File: src/rtl/tl_lamp_driver.sv
// tl_lamp_driver: maps the controller phase code to road A/B lamps and
// inserts yellow and all-red clearance. Optional macro: TL_FAULT_FLASH_EN.
module tl_lamp_driver #(
   parameter int YEL_CYCLES   = 8,
   parameter int AR_CYCLES    = 4,
   parameter int BLINK_CYCLES = 16,
   parameter int CNT_W        = 8
) (
   input  logic       clk,
   input  logic       reset_n,
   input  logic [2:0] state_code,
   output logic       la_r,
   output logic       la_y,
   output logic       la_g,
   output logic       la_left,
   output logic       lb_r,
   output logic       lb_y,
   output logic       lb_g,
   output logic       lb_left,
   output logic [2:0] phase,
   output logic       busy,
   output logic       fault
);

   typedef enum logic [1:0] {
      ST_STEADY,
      ST_YELLOW,
      ST_ALLRED,
      ST_FLASH
   } state_e;

   localparam logic [CNT_W-1:0] YEL_LD = CNT_W'(YEL_CYCLES - 1);
   localparam logic [CNT_W-1:0] AR_LD  = CNT_W'(AR_CYCLES - 1);
   localparam logic [CNT_W-1:0] BLK_LD = CNT_W'(BLINK_CYCLES - 1);
   localparam logic [CNT_W-1:0] ONE    = CNT_W'(1);
   localparam logic [2:0]       ALL_RED_CODE = 3'b100;
   localparam logic [7:0]       LAMP_AR = 8'b1000_1000;

   state_e           state_q, state_d;
   logic [2:0]       phase_q, phase_d;
   logic [2:0]       code_q;
   logic [CNT_W-1:0] cnt_q, cnt_d;
   logic             blink_q, blink_d;
   logic             busy_q, busy_d;
   logic             fault_q, fault_d;
   // {la_r, la_y, la_g, la_left, lb_r, lb_y, lb_g, lb_left}
   logic [7:0]       lamp_q, lamp_d;
   logic             code_ok;

   assign code_ok = (code_q <= ALL_RED_CODE);

   // Phase sequencing: steady display, yellow, all-red, fault flash.
   always_comb begin
      state_d = state_q;
      phase_d = phase_q;
      cnt_d   = cnt_q;
      blink_d = blink_q;
      unique case (state_q)
         ST_STEADY: begin
            if (code_q != phase_q) begin
               if (!phase_q[2]) begin
                  state_d = ST_YELLOW;
                  cnt_d   = YEL_LD;
               end else if (code_ok) begin
                  phase_d = code_q;
               end
`ifdef TL_FAULT_FLASH_EN
               else begin
                  state_d = ST_FLASH;
                  cnt_d   = BLK_LD;
                  blink_d = 1'b1;
               end
`endif
            end
         end
         ST_YELLOW: begin
            if (cnt_q == '0) begin
               state_d = ST_ALLRED;
               cnt_d   = AR_LD;
            end else begin
               cnt_d = cnt_q - ONE;
            end
         end
         ST_ALLRED: begin
            if (cnt_q == '0) begin
               if (code_ok) begin
                  phase_d = code_q;
                  state_d = ST_STEADY;
               end else begin
                  phase_d = ALL_RED_CODE;
`ifdef TL_FAULT_FLASH_EN
                  state_d = ST_FLASH;
                  cnt_d   = BLK_LD;
                  blink_d = 1'b1;
`else
                  state_d = ST_STEADY;
`endif
               end
            end else begin
               cnt_d = cnt_q - ONE;
            end
         end
         ST_FLASH: begin
            phase_d = ALL_RED_CODE;
            if (code_ok) begin
               state_d = ST_ALLRED;
               cnt_d   = AR_LD;
            end else if (cnt_q == '0) begin
               blink_d = ~blink_q;
               cnt_d   = BLK_LD;
            end else begin
               cnt_d = cnt_q - ONE;
            end
         end
         default: state_d = ST_STEADY;
      endcase
   end

   // Lamp pattern for the state about to be entered, so outputs are registered.
   always_comb begin
      lamp_d = LAMP_AR;
      unique case (state_d)
         ST_STEADY: begin
            unique case (phase_d)
               3'b000:  lamp_d = 8'b0010_1000;
               3'b001:  lamp_d = 8'b1001_1000;
               3'b010:  lamp_d = 8'b1000_0010;
               3'b011:  lamp_d = 8'b1000_1001;
               default: lamp_d = LAMP_AR;
            endcase
         end
         ST_YELLOW: begin
            if (!phase_d[1]) lamp_d = 8'b0100_1000;
            else             lamp_d = 8'b1000_0100;
         end
         ST_FLASH: lamp_d = {blink_d, 3'b000, blink_d, 3'b000};
         default:  lamp_d = LAMP_AR;
      endcase
      busy_d = (state_d == ST_YELLOW) || (state_d == ST_ALLRED);
`ifdef TL_FAULT_FLASH_EN
      fault_d = (state_d == ST_FLASH);
`else
      fault_d = 1'b0;
`endif
   end

   // State and output registers; reset shows all red.
   always_ff @(posedge clk or negedge reset_n) begin
      if (!reset_n) begin
         state_q <= ST_STEADY;
         phase_q <= ALL_RED_CODE;
         code_q  <= ALL_RED_CODE;
         cnt_q   <= '0;
         blink_q <= 1'b0;
         busy_q  <= 1'b0;
         fault_q <= 1'b0;
         lamp_q  <= LAMP_AR;
      end else begin
         state_q <= state_d;
         phase_q <= phase_d;
         code_q  <= state_code;
         cnt_q   <= cnt_d;
         blink_q <= blink_d;
         busy_q  <= busy_d;
         fault_q <= fault_d;
         lamp_q  <= lamp_d;
      end
   end

   assign {la_r, la_y, la_g, la_left, lb_r, lb_y, lb_g, lb_left} = lamp_q;
   assign phase = phase_q;
   assign busy  = busy_q;
   assign fault = fault_q;

endmodule

File: config.mk
export PLATFORM = ihp-sg13g2
export DESIGN_NAME = tl_lamp_driver
export DESIGN_NICKNAME = d
export VERILOG_FILES = /design/src/rtl/tl_lamp_driver.sv
export SDC_FILE = /design/constraint.sdc
export NUM_CORES = 1
export LEC_CHECK = 0
export ABC_CLOCK_PERIOD_IN_PS = 2580
export BUFFER_PORTS_ARGS = -buffer_cell sg13g2_buf_4
export CAP_MARGIN = 10
export CELL_PAD_IN_SITES_DETAIL_PLACEMENT = 0
export CELL_PAD_IN_SITES_GLOBAL_PLACEMENT = 2
export CORE_MARGIN = 18
export CORE_UTILIZATION = 41
export DETAILED_ROUTE_END_ITERATION = 8
export PLACE_DENSITY_LB_ADDON = 0.1
export SLEW_MARGIN = 20
export SYNTH_ARGS = -nofsm -noshare
export SYNTH_HDL_FRONTEND = slang
export SYNTH_SLANG_ARGS = --single-unit
export TNS_END_PERCENT = 10
File: constraint.sdc
create_clock -name clk -period 2.58 [get_ports clk]
set_input_delay 0.387 -clock clk [delete_from_list [all_inputs] [get_ports clk]]
set_output_delay 0.387 -clock clk [all_outputs]
set_load 0.05 [all_outputs]
==> results of run 1 <==
[layer usage]
layer	track usage	up-vias	part of all wire
Metal5	0	-	0
Metal1	-	641	-
Metal3	0.0818	21	0.43
Metal2	0.147	564	0.55
Metal4	0	0	0.021
[through the flow]
step	std cells	setup WS, ps	hold WS [ps]	cell area (µm²)	util
2_1_floorplan	163	1350	271	2550	-
3_3_place_gp	180	1060	294	2790	0.471
3_5_place_dp	180	1010	302	2790	0.471
4_1_cts	187	997	270	2870	0.486
5_1_grt	187	848	259	2870	0.486
6_report	187	996	281	2870	0.486
[state kept, by name (all words and copies together), names as in the netlist]
register and count:
blink_q 1, cnt_q 8, code_q 3, busy 1, lamp_q 8, state_q 2
phase 3
[where the power goes]
part | switching, mW | total [mW] | internal, mW
clock network | 0.0878 | 0.162 | 0.0741
registers | 0.0873 | 0.818 | 0.731
logic | 0.450 | 0.710 | 0.260
[cells in the final DEF, fill, tap and decap left out, types with 2 or more instances in the layout]
master	n
dfrbpq_1	26
buf_4	21
o21ai_1	17
inv_1	15
nand3_1	12
nor2_1	12
a21oi_1	12
buf_1	10
nand2_1	8
nor2b_1	7
nor3_1	6
a221oi_1	4
nor4_1	4
and2_1	4
a21o_1	4
nand3b_1	4
xnor2_1	3
a22oi_1	3
nor4_2	2
nand4_1	2
nand2b_1	2
[worst register-to-register path, stage delays in order, from the launching register on]
cell	delay (ps)
dfrbpq_1	240
nor4_2	250
nand2_2	100
buf_1	140
a221oi_1	320
buf_1	230
a21oi_1	60
o21ai_1	100
[logic make-up after synthesis]
| logic type | after synthesis | synth area share |
|---|---|---|
| and+or+nand+nor | 70 | 0.265 |
| AOI/OAI and AO/OA | 40 | 0.159 |
| DFF | 26 | 0.500 |
| buffers and inverters | 23 | 0.0562 |
| xor gates and xnor gates | 3 | 0.0171 |
| other | 1 | 0.00285 |
[worst min path at each step]
stage / startpoint / to / slack (ps) / cells past startpoint
2_1_floorplan: blink_q / blink_q / 270 / 1
3_3_place_gp: blink_q / blink_q / 290 / 1
3_5_place_dp: blink_q / blink_q / 300 / 1
4_1_cts: state_code[1] / code_q[1] / 270 / 1
5_1_grt: state_code[1] / code_q[1] / 260 / 1
6_report: state_code[1] / code_q[1] / 280 / 1
[cell type report]
class,instances,area [µm²],area share
timing repair buffer,26,305,0.106
inverter,14,78.0,0.0272
tie,1,7.26,0.00253
clock buffer,5,72.6,0.0253
clock inverter,2,10.9,0.00379
multi-input combinational,113,1120,0.392
sequential,26,1270,0.443
==> results by stage, run 1 <==
CTS:
- The number of buffers inserted by hold repair at cts is 0.
- The number of sinks handled by clock tree synthesis is 26.
- Buffers added to address setup during post-CTS repair amount to 0.
- The clock slew at the register clock pins of the worst setup and hold paths is 50 ps.
- TritonCTS built the clock tree.
- The clock reaches the later pin of the worst-skew pair after roughly 200 ps.
- The maximum root-to-sink buffer count is 2.
- TritonCTS created 5 clock buffers.
- The number of H-tree branching levels is 2.
- The count of instances resized after the clock tree is built is 0.
- CTS placed an instance of buf_4 at the clock tree root.

Outcome:
- The flow ran to the end, and the final reports show no timing, DRC or antenna violations.

Critical path:
- The launching instance or port of the critical path is cnt_q[0].
- The worst flop-to-flop path endpoint is cnt_q[3].
- In this run the worst setup path terminates at cnt_q[3].
- The critical path startpoint category is a register.
- The cell type with the highest occurrence count on the critical path is buf_1.
- Among all stages on the critical path, the largest delay is contributed by a221oi_1.
- Counting cells, the worst reg-to-reg path comes to 7.
- The worst setup path is captured at a register.
- The data arrival time of the critical path is 1640 ps.
- The reg-to-reg startpoint is cnt_q[0].
- The reg2reg setup slack is 1000 ps.
- Data on the critical path is required at its endpoint by 2640 ps.
- The type of the setup path with the least slack is register to register.
- The largest single stage delay on the critical path is 320 ps.
- Among cell families on the critical path, the largest total delay comes from compound AO/OA/AOI/OAI gates.
- Of all nets on the critical path, the largest fanout is 7.
- The path length in cells of the critical path is 7.
- Walking the worst path, the cells encountered are nor4_2 -> nand2_2 -> buf_1 -> a221oi_1 -> buf_1 -> a21oi_1 -> o21ai_1.
- The buffering stage count on the worst path with inverters included is 2.

Timing:
- After layout, the minimum clock period comes to 1580 ps.
- The max-slew violation total from the final report was 0.
- At the pin with the least slew margin, the transition time is 398 ps.
- The max-fanout violation count is 0.
- The maximum frequency from static timing analysis is 0.631 GHz.
- Setup repair after global routing left no endpoint under its margin.
- Between clock sinks in the finished design, the worst skew comes to about 12 ps.
- The post-route setup TNS is 0 ps.
- The portion of the clock cycle consumed by the worst path in the final layout is 0.614.
- The worst pin sits at a relative slew slack of 0.841.
- The count of final hold-check violations is 0.
- The final-report setup violation count is 0.

Pwr:
- In this run the static leakage power is 200 nW.
- The total power of the final layout is between 1.5 and 2 mW.
- In this run the power density over the cells is slightly below 600 nW/µm².
- The worst-case IR drop observed on VDD is about 0.0033 V.

Floorplan:
- The initial utilization of the core area, before any placement, comes to 0.431.
- The width of the die is 115 µm.
- In this run the standard cell core region covers 5910 µm².
- The placement row count is 20.
- The flow inserted 0 tap cells.
- Pin placement for this block handled 18 I/O pins.
- The die outline area is 13200 µm².
- In this run the vertical extent of the chip is 115 µm.

Logic synthesis:
- The share of the Yosys chip area taken by registers is 0.500.
- The post-synthesis average cell area is 15.6 µm².
- The yosys synthesis warning count is 1.
- The number of synthesized register bits is 26.
- The cell accounting for the most synthesized area is dfrbpq_1.
- The number of unique standard cell types used by synthesis is 29.
- Among all cell types in the netlist, the one instantiated most often is dfrbpq_1.
- The most used flip-flop cell after synthesis is dfrbpq_1.
- Of the post-synthesis cell area, the dominant cell type holds 0.500.
- The summed instance area of the synthesized netlist is between 2000 and 3000 µm².
- By area the synthesized netlist is led by dfrbpq_1, o21ai_1, a21oi_1.
- Synthesis produced 163 cells.
- When the netlist entered floorplanning its net count stood at 168.
- The commonest cells after synthesis are dfrbpq_1, o21ai_1, inv_1.

Drt:
- The number of iterations in the first detailed-routing pass is 4.
- The routed design uses 2.02 mm of Metal3 wire.
- Using the TritonRoute via totals, the vias-per-cell ratio works out to 6.56.
- Summed over all layers, the routed wires come to 4.73 mm.
- In the final routing, the length of wire on Metal2 measures roughly 2.6 mm.
- The routed wire length per instance is 25.3 µm.
- For this block, the via count after detailed routing is 1226.
- The number of nets still failing antenna checks after routing is 0.
- The Metal4 wirelength from detailed routing is 100 µm.
- The first-iteration detailed-routing DRC count is 87.
- In the routed design, unresolved DRC markers number 0.

GRT:
- The first global-routing pass estimated 8.03 mm of wire.
- The initial antenna violation count is 0.
- Across every metal layer, demand over resource in global routing totals 0.0552.
- The number of global-route vias before repair is about 1200.
- The maximum number of pins on one net before global-route repair is 9.
- The global route total overflow is 0.

Min path:
- In this run the worst hold path is classified as input port to register.

Layout:
- Compared with the post-synthesis result, the final layout area differs by 12.7%.
- The number of diodes is 0.
- The share of cells above drive strength 1 is 0.144.
- The final net count is about 190.
- Fill cells in the final layout number ~370.

Placed design:
- After legalization and detailed placement, the total HPWL measured approximately 3.6 mm.
- Buffers placed on the I/O ports in this run total 16.
- The global placement routability congestion is 0.453.

Flow run:
- Across the run, the number of max-cap violations was 0.
Note: power is estimated with default switching activity, not from simulation.
==> run 2, diff against run 1 <==
--- a/config.mk
+++ b/config.mk
@@ -5,13 +5,14 @@
 export SDC_FILE = /design/constraint.sdc
 export NUM_CORES = 1
 export LEC_CHECK = 0
-export ABC_CLOCK_PERIOD_IN_PS = 2580
+export ABC_AREA = 1
+export ABC_CLOCK_PERIOD_IN_PS = 1300
 export BUFFER_PORTS_ARGS = -buffer_cell sg13g2_buf_4
 export CAP_MARGIN = 10
 export CELL_PAD_IN_SITES_DETAIL_PLACEMENT = 0
 export CELL_PAD_IN_SITES_GLOBAL_PLACEMENT = 2
 export CORE_MARGIN = 18
-export CORE_UTILIZATION = 41
+export CORE_UTILIZATION = 33
 export DETAILED_ROUTE_END_ITERATION = 8
 export PLACE_DENSITY_LB_ADDON = 0.1
 export SLEW_MARGIN = 20
==> constraint.sdc (replaced) <==
create_clock -name clk -period 1.3 [get_ports clk]
set_input_delay 0.195 -clock clk [delete_from_list [all_inputs] [get_ports clk]]
set_output_delay 0.195 -clock clk [all_outputs]
set_load 0.05 [all_outputs]
==> run 2 against run 1 <==
Maximum frequency grew 25%. Sequential cell count is the same. Critical path depth grew 5. Sequential share of layout area shrank 0.73 points. Sequential power grew 87%. Cell count grew 10%. Hold slack lost 190 ps. Combinational power grew 120%. Clock skew shrank 1.4 ps. Largest cell class unchanged. Highest routed layer unchanged.
==> results by stage, run 2 <==
Timing:
- The headroom to the max-slew limit came to 0.899 (+0.0581).
- The worst-margin pin slew was 253 ps (-146 ps).
- Setup repair after global routing could not meet its margin everywhere.
- The minimum clock period after layout is 1270 ps (-313 ps).
- The setup skew after layout is 10.9 ps (-1.45 ps).
- The max-fanout violation count came to 0 (unchanged).
- The count of final hold-check violations was 0 (unchanged).
- The final-report setup violation count is 0 (unchanged).
- The portion of the clock cycle consumed by the worst path in the final layout came to 0.978 (+0.364).
- The maximum frequency from static timing analysis is 0.787 GHz (+25%).
- The max-slew violation total from the final report is 0 (unchanged).

Critical path:
- The data required time at the worst endpoint is 1380 ps (-1260 ps).
- The data arrival time of the critical path is 1350 ps (-290 ps).
- The critical path startpoint category is a register.
- The type of the setup path with the least slack is register to register.
- STA classifies the critical path endpoint as a register.
- The highest net fanout along the worst path is 8 (+1).

Floorplan:
- The width of the die came to 118 µm (+3.2%).
- The y dimension of the die is 118 µm (+3.2%).
- The core area came to 6520 µm² (+10%).
- The number of tap cells inserted is 0 (unchanged).
- The die outline area is 14000 µm² (+6.4%).
- The placement row count is 21 (+5.0%).
- The top-level port count is 18 (unchanged).
- The initial core utilization is 0.344 (-0.0865).

Logic synthesis:
- The most common flop cell mapped by yosys is dfrbpq_1.
- The share of Yosys cell area claimed by the top area cell type is 0.568 (+0.0679).
- The yosys synthesis warning count came to 1 (unchanged).
- The synthesized instance count is 143 (-12%).
- The synthesized design spends more area on one cell type than any other, namely dfrbpq_1.
- The summed instance area of the synthesized netlist is 2240 µm² (-12%).
- The number of synthesized register bits is 26 (unchanged).
- The number of unique standard cell types used by synthesis came to 23 (-21%).
- The cell with the most instances after synthesis is dfrbpq_1.
- The sequential cell area fraction in the yosys report was 0.568 (+0.0679).
- Yosys attributes the largest share of cell area to dfrbpq_1, nand2_1, o21ai_1.
- The net count after synthesis is 148 (-12%).
- The post-synthesis average cell area was 15.7 µm² (+0.36%).
- Ranked by instance count, the synthesized netlist is headed by dfrbpq_1, inv_1, nand2_1.

Drt:
- The via density per instance is 5.12 (-22%).
- The routed wire length per instance is 20.6 µm (-19%).
- The number of nets still failing antenna checks after routing was 0 (unchanged).
- The post-detailed-routing wire length came to 4.24 mm (-10%).
- The number of iterations in the first detailed-routing pass is 4 (unchanged).
- The first-iteration detailed-routing DRC count is 74 (-15%).
- The routed length on Metal2 was 2.55 mm (-2.2%).
- The number of vias after detailed routing was 1055 (-14%).
- The detailed-route DRC error count is 0 (unchanged).
- The routed length on Metal3 was 1.67 mm (-17%).
- The Metal4 wirelength from detailed routing came to 16 µm (-84%).

Layout:
- The final net count is 211 (+9.9%).
- The top cell types in the final layout, fill and taps aside, are buf_1, inv_1, dfrbpq_1.
- The library cell used most frequently in the layout, excluding fill and tap cells, is buf_1.
- The share of the core filled with cells was 0.449 (-0.0361).
- The share of cells above drive strength 1 is 0.248 (+0.103).
- The largest registers in the layout are cnt_q (8), lamp_q (8).
- The final non-filler cell area came to 2930 µm² (+2.0%).
- Relative to the synthesized area, the layout overhead comes to 30.5%.
- The number of diodes came to 0 (unchanged).

CTS:
- The clock tree from TritonCTS is done.
- The maximum root-to-sink buffer count is 2 (unchanged).
- The number of sinks handled by clock tree synthesis is 26 (unchanged).
- The later-pin clock latency in the skew report is 200 ps (about the same).
- The number of H-tree branching levels came to 2 (unchanged).
- The clock slew at the register clock pins of the worst setup and hold paths was 60 ps (about the same).
- The root buffer cell chosen for the clock tree is buf_4.
- The clock buffer count from CTS was 5 (unchanged).

GRT:
- The total track usage was 0.0442 (-0.0110).
- The first-pass GRT wire length came to 6.70 mm (-17%).
- The number of global-route vias before repair is 1098 (-11%).
- The global route total overflow is 0 (unchanged).
- The initial antenna violation count is 0 (unchanged).
- The maximum number of pins on one net before global-route repair came to 9 (unchanged).

Flow run:
- The number of violations of the max-capacitance limit is 0 (unchanged).

Placed design:
- The port buffer count was 16 (unchanged).
- The global placement routability congestion is 0.472 (+4.1%).
- The post-placement cell area is 2660 µm² (-4.7%).
- The total half-perimeter wirelength after legalization and detailed placement is 3.30 mm (-9.0%).

Outcome:
- The flow ran to the end, and the final reports show no timing, DRC or antenna violations.

Pwr:
- The leakage dissipation is 234 nW (+17%).
- The power density of the placed cells is 1160 nW/µm² (+98%).
- The highest ir drop seen on vdd is 0.00493 V (+51%).

Min path:
- The classification of the worst-slack hold path is input port to register.
-- run 2: cell count changes in the layout (fill, tap and decap cells not counted), sizes merged, moves of 5 or more --
cell	previous run	this run
a21oi	12	7
nand2	9	22
nor2	12	17
inv	16	26
nor4	6	1
buf	31	62
-- run 2: what timing repair did --
item / in CTS / in global routing
setup buffers: 8 / 7
setup endpoints to repair: 10 / 18
pin swaps: 2 / 3
gates resized for setup: 8 / 11
hold buffers: 0 / 0
-- run 2: final cells by class --
cell class	count	area, µm²
Timing Repair Buffer	57	544
Sequential cell	26	1280
Inverter	24	136
Fill cell	418	3590
Clock inverter	2	10.9
Clock buffer	5	72.6
Multi-Input combinational cell	91	880
Tie cell	1	7.26
-- run 2: cell families (layout without fill, tap and decap cells) --
group	after synthesis	in the layout	synth area share
simple gates	63	63	0.238
flops	26	26	0.568
buf+inv	25	88	0.0639
compound gates	24	24	0.102
xor+xnor	4	4	0.0259
other cells	1	1	0.00323
-- run 2: layer usage --
layer   vias to the layer above  track usage  share of wire
Metal1                      603            -              -
Metal2                      446        0.120           0.60
Metal3                        6       0.0640           0.39
Metal4                        0            0         0.0038
Metal5                        -            0              0
-- run 2: power by group --
part	total [mW]	internal [mW]	switching (mW)
clock network	0.321	0.147	0.174
logic	1.55	0.619	0.929
registers	1.53	1.45	0.0877
-- run 2: critical path: stages, from the launching register on --
cell,delay (ps)
dfrbpq_1,190
nor2_2,60
nand4_1,90
buf_2,110
nor2_1,100
nand2b_2,80
nand3_1,70
nand2b_2,70
nor2_2,110
inv_4,60
buf_1,80
o21ai_1,60
a22oi_1,70
-- run 2: path summary, 6_finish.rpt --
path | startpoint | to | slack [ps] | cells past startpoint
worst min-delay path | state_code[1] | code_q[1] | 90 | 1
max in group asynchronous | reset_n | cnt_q[5] | 780 | 2
min in group asynchronous | reset_n | lamp_q[5] | 210 | 1
worst max register to register | cnt_q[0] | cnt_q[1] | 30 | 12
worst min register to register | cnt_q[3] | cnt_q[3] | 300 | 2
worst max-delay path | cnt_q[0] | cnt_q[1] | 30 | 12
-- run 2: through the flow --
stage | worst slack [ps] | std cells | TNS, ps | hold slack (ps) | power (mW)
after floorplan | 9.96 | 143 | 0 | 227 | 2.38
after global placement | -25.8 | 184 | -93.1 | 280 | 2.89
after detailed placement | -43.2 | 184 | -97.8 | 286 | 2.89
after CTS | -19.0 | 199 | -86.1 | 80.8 | 3.29
after global routing | -91.8 | 206 | -1030 | 70.5 | 3.63
final | 28.6 | 206 | 0 | 89.3 | 3.40
==> run 3, diff against run 2 <==
--- a/config.mk
+++ b/config.mk
@@ -7,13 +7,13 @@
 export LEC_CHECK = 0
 export ABC_AREA = 1
 export ABC_CLOCK_PERIOD_IN_PS = 1300
-export BUFFER_PORTS_ARGS = -buffer_cell sg13g2_buf_4
 export CAP_MARGIN = 10
 export CELL_PAD_IN_SITES_DETAIL_PLACEMENT = 0
 export CELL_PAD_IN_SITES_GLOBAL_PLACEMENT = 2
 export CORE_MARGIN = 18
-export CORE_UTILIZATION = 33
+export CORE_UTILIZATION = 36
 export DETAILED_ROUTE_END_ITERATION = 8
+export DONT_BUFFER_PORTS = 1
 export PLACE_DENSITY_LB_ADDON = 0.1
 export SLEW_MARGIN = 20
 export SYNTH_ARGS = -nofsm -noshare
==> run 3 against run 2 <==
Sequential share of layout area up 6.4 points. Combinational power down 27%. Critical path depth shrank 1. Design area down 13%. Count of clock-buffer cells in the layout stayed put. Die area shrank 5.8%. Critical path type unchanged. Largest cell class unchanged. Largest power group is now sequential cells.
==> results by stage, run 3 (synthesis results as in run 2) <==
Outcome:
- The flow ran to the end, and the final reports show no timing, DRC or antenna violations.

CTS:
- The clock buffer count from CTS is 5 (unchanged).
- The clock slew at the register clock pins of the worst setup and hold paths is 50 ps (about the same).
- The clock tree from TritonCTS is done.
- The number of buffers inserted by hold repair at cts is 0 (unchanged).
- The number of H-tree branching levels was 2 (unchanged).
- The number of sinks handled by clock tree synthesis is 26 (unchanged).
- The later-pin clock latency in the skew report is 190 ps (about the same).
- The cell at the root of the clock tree is buf_4.
- The maximum root-to-sink buffer count was 2 (unchanged).

Placed design:
- The port buffer count is 0 (-16).
- The total half-perimeter wirelength after legalization and detailed placement is 2.95 mm (-11%).
- The post-place setup slack is -58.3 ps (-15.1 ps).
- The global placement routability congestion is 0.469 (-0.61%).

Floorplan:
- The number of tap cells inserted is 0 (unchanged).
- The initial core utilization is 0.377 (+0.0327).
- The y dimension of the die is 115 µm (-3.0%).
- The top-level port count was 18 (unchanged).
- The placement row count is 20 (-4.8%).
- The width of the die came to 115 µm (-3.0%).
- The die outline area is 13200 µm² (-5.8%).
- The core area is 5950 µm² (-8.7%).

Layout:
- The final net count is 180 (-15%).
- The synthesis-to-finish area growth is 13.7%.
- The largest registers in the layout are cnt_q (8), lamp_q (8).
- The library cells used most frequently in the layout, excluding fill and tap cells, are inv_1, dfrbpq_1, buf_1.
- The share of the core filled with cells was 0.429 (-0.0208).
- The fill cell instance count of the final layout is 385 (-7.9%).
- The number of diodes is 0 (unchanged).
- The share of cells above drive strength 1 is 0.149 (-0.0990).

Timing:
- The setup slack of the critical path after layout is 6.21 ps (-22.4 ps).
- The maximum frequency from static timing analysis is 0.773 GHz (-1.7%).
- The minimum clock period after layout is 1290 ps (+22.4 ps).
- The max-slew violation total from the final report is 0 (unchanged).
- The max-fanout violation count is 0 (unchanged).
- The final-report setup violation count came to 0 (unchanged).
- The count of final hold-check violations is 0 (unchanged).
- The headroom to the max-slew limit is 0.893 (-0.00596).
- The portion of the clock cycle consumed by the worst path in the final layout is 0.995 (+0.0172).
- The setup skew after layout is 3.97 ps (-6.91 ps).
- The worst-margin pin slew is 268 ps (+14.9 ps).
- Setup repair after global routing could not meet its margin everywhere.

Critical path:
- The sort of element at the end of the critical path is a register.
- Broken down by cell family, the worst path's largest delay share belongs to simple AND/OR/NAND/NOR gates.
- The highest net fanout along the worst path came to 8 (unchanged).
- The critical path startpoint category is a register.
- The data required time at the worst endpoint is 1360 ps (-20 ps).
- The depth of the most critical reg-to-reg path is 11 (-1).
- The type of the setup path with the least slack is register to register.
- The library cell contributing the largest single delay on the critical path is dfrbpq_1.
- The critical path's largest stage delay is 190 ps (about the same).
- The critical path goes through nor2_2 -> nand4_1 -> buf_2 -> nor3_2 -> nand2_1 -> o21ai_1 -> nor2_2 -> inv_4 -> buf_2 -> nand3_1 -> o21ai_1.
- The data arrival time of the critical path is 1360 ps (about the same).
- The buffering stage count on the worst path with inverters included is 3 (unchanged).
- The path length in cells of the critical path is 11 (-1).

Drt:
- The routed wire length per instance is 21.9 µm (+6.4%).
- The via density per instance is 5.52 (+7.8%).
- The number of iterations in the first detailed-routing pass is 4 (unchanged).
- The detailed-route DRC error count was 0 (unchanged).
- The number of nets still failing antenna checks after routing is 0 (unchanged).
- The post-detailed-routing wire length is 3.83 mm (-9.6%).
- The first-iteration detailed-routing DRC count is 47 (-36%).
- The number of vias after detailed routing is 966 (-8.4%).

Min path:
- The number of cells traversed by the worst hold path was 0 (-1).
- The classification of the worst-slack hold path is input port to register.

Pwr:
- The power share of the clock group is 0.101 (+0.007).
- The part of the power in combinational logic was 0.366 (-0.089).
- The switching portion of total power is 0.353 (+0.00274).
- The net switching power figure came to 1.09 mW (-8.6%).
- The highest ir drop seen on vdd is 0.0111 V (+120%).
- The part of the total power dissipated in sequential elements is 0.533 (+0.082).
- The leakage dissipation is 219 nW (-6.2%).
- The total power of the final layout is 3.09 mW (-9.3%).
- The power density of the placed cells is 1210 nW/µm² (+4.1%).
- The internal power summed over all cells is 2.00 mW (-9.7%).

GRT:
- The maximum number of pins on one net before global-route repair is 27 (+18).
- The initial antenna violation count is 0 (unchanged).
- The global route total overflow is 0 (unchanged).
- The first-pass GRT wire length is 6.29 mm (-6.2%).
- The total track usage is 0.0441 (-0.0000860).
- The number of global-route vias before repair is 987 (-10%).

Flow run:
- The number of violations of the max-capacitance limit was 0 (unchanged).
run 3: cell types whose count changed in the layout (fill, tap and decap cells not counted), sizes merged:
cell / delta
buf: -31
run 3: cell type report:
type | instances | area [µm²] | area share
Clock buffer | 5 | 72.6 | 0.0284
Clock inverter | 2 | 10.9 | 0.00427
Inverter | 24 | 136 | 0.0533
Multi-Input combinational cell | 91 | 853 | 0.334
Sequential cell | 26 | 1280 | 0.500
Tie cell | 1 | 7.26 | 0.00284
Timing Repair Buffer | 26 | 196 | 0.0768
run 3: worst paths after layout:
check                              start    endpoint  slack (ps)
max                             cnt_q[0]    cnt_q[6]           6
min                        state_code[0]   code_q[0]          30
max reg2reg                     cnt_q[0]    cnt_q[6]           6
min reg2reg                      blink_q     blink_q         290
max in group asynchronous        reset_n    cnt_q[4]        1180
min in group asynchronous        reset_n  state_q[0]         100
run 3: repair_timing:
item                                    in CTS  in global routing
gates cloned                                 0                  0
setup buffers                                5                  0
pin swaps                                    4                  3
endpoints found under the setup margin      10                 19
resized for setup                            6                  7
run 3: routing by layer:
metal,vias up,part of all wire,wire length [µm],GRT usage
Metal4,0,0.015,59,0
Metal5,-,0,0,0
Metal1,542,-,-,-
Metal3,11,0.38,1470,0.0638
Metal2,413,0.60,2300,0.119
run 3: stage by stage:
stage	hold slack (ps)	instance area [µm²]	TNS [ps]	cells
6_report	30.3	2550	0	175
5_1_grt	7.87	2550	-1380	175
4_1_cts	21.5	2530	-221	175
3_5_place_dp	227	2390	-143	163
3_3_place_gp	227	2390	-200	163
2_1_floorplan	227	2240	0	143
run 3: power groups by stage:
| stage | Clock [mW] | Sequential, mW | Combinational, mW |
|---|---|---|---|
| final | 0.312 | 1.64 | 1.13 |
| after global routing | 0.355 | 1.67 | 1.28 |
| after CTS | 0.329 | 1.65 | 1.13 |
| after detailed placement | 0 | 1.66 | 1.05 |
| after global placement | 0 | 1.66 | 1.05 |
| after floorplan | 0 | 1.67 | 0.706 |
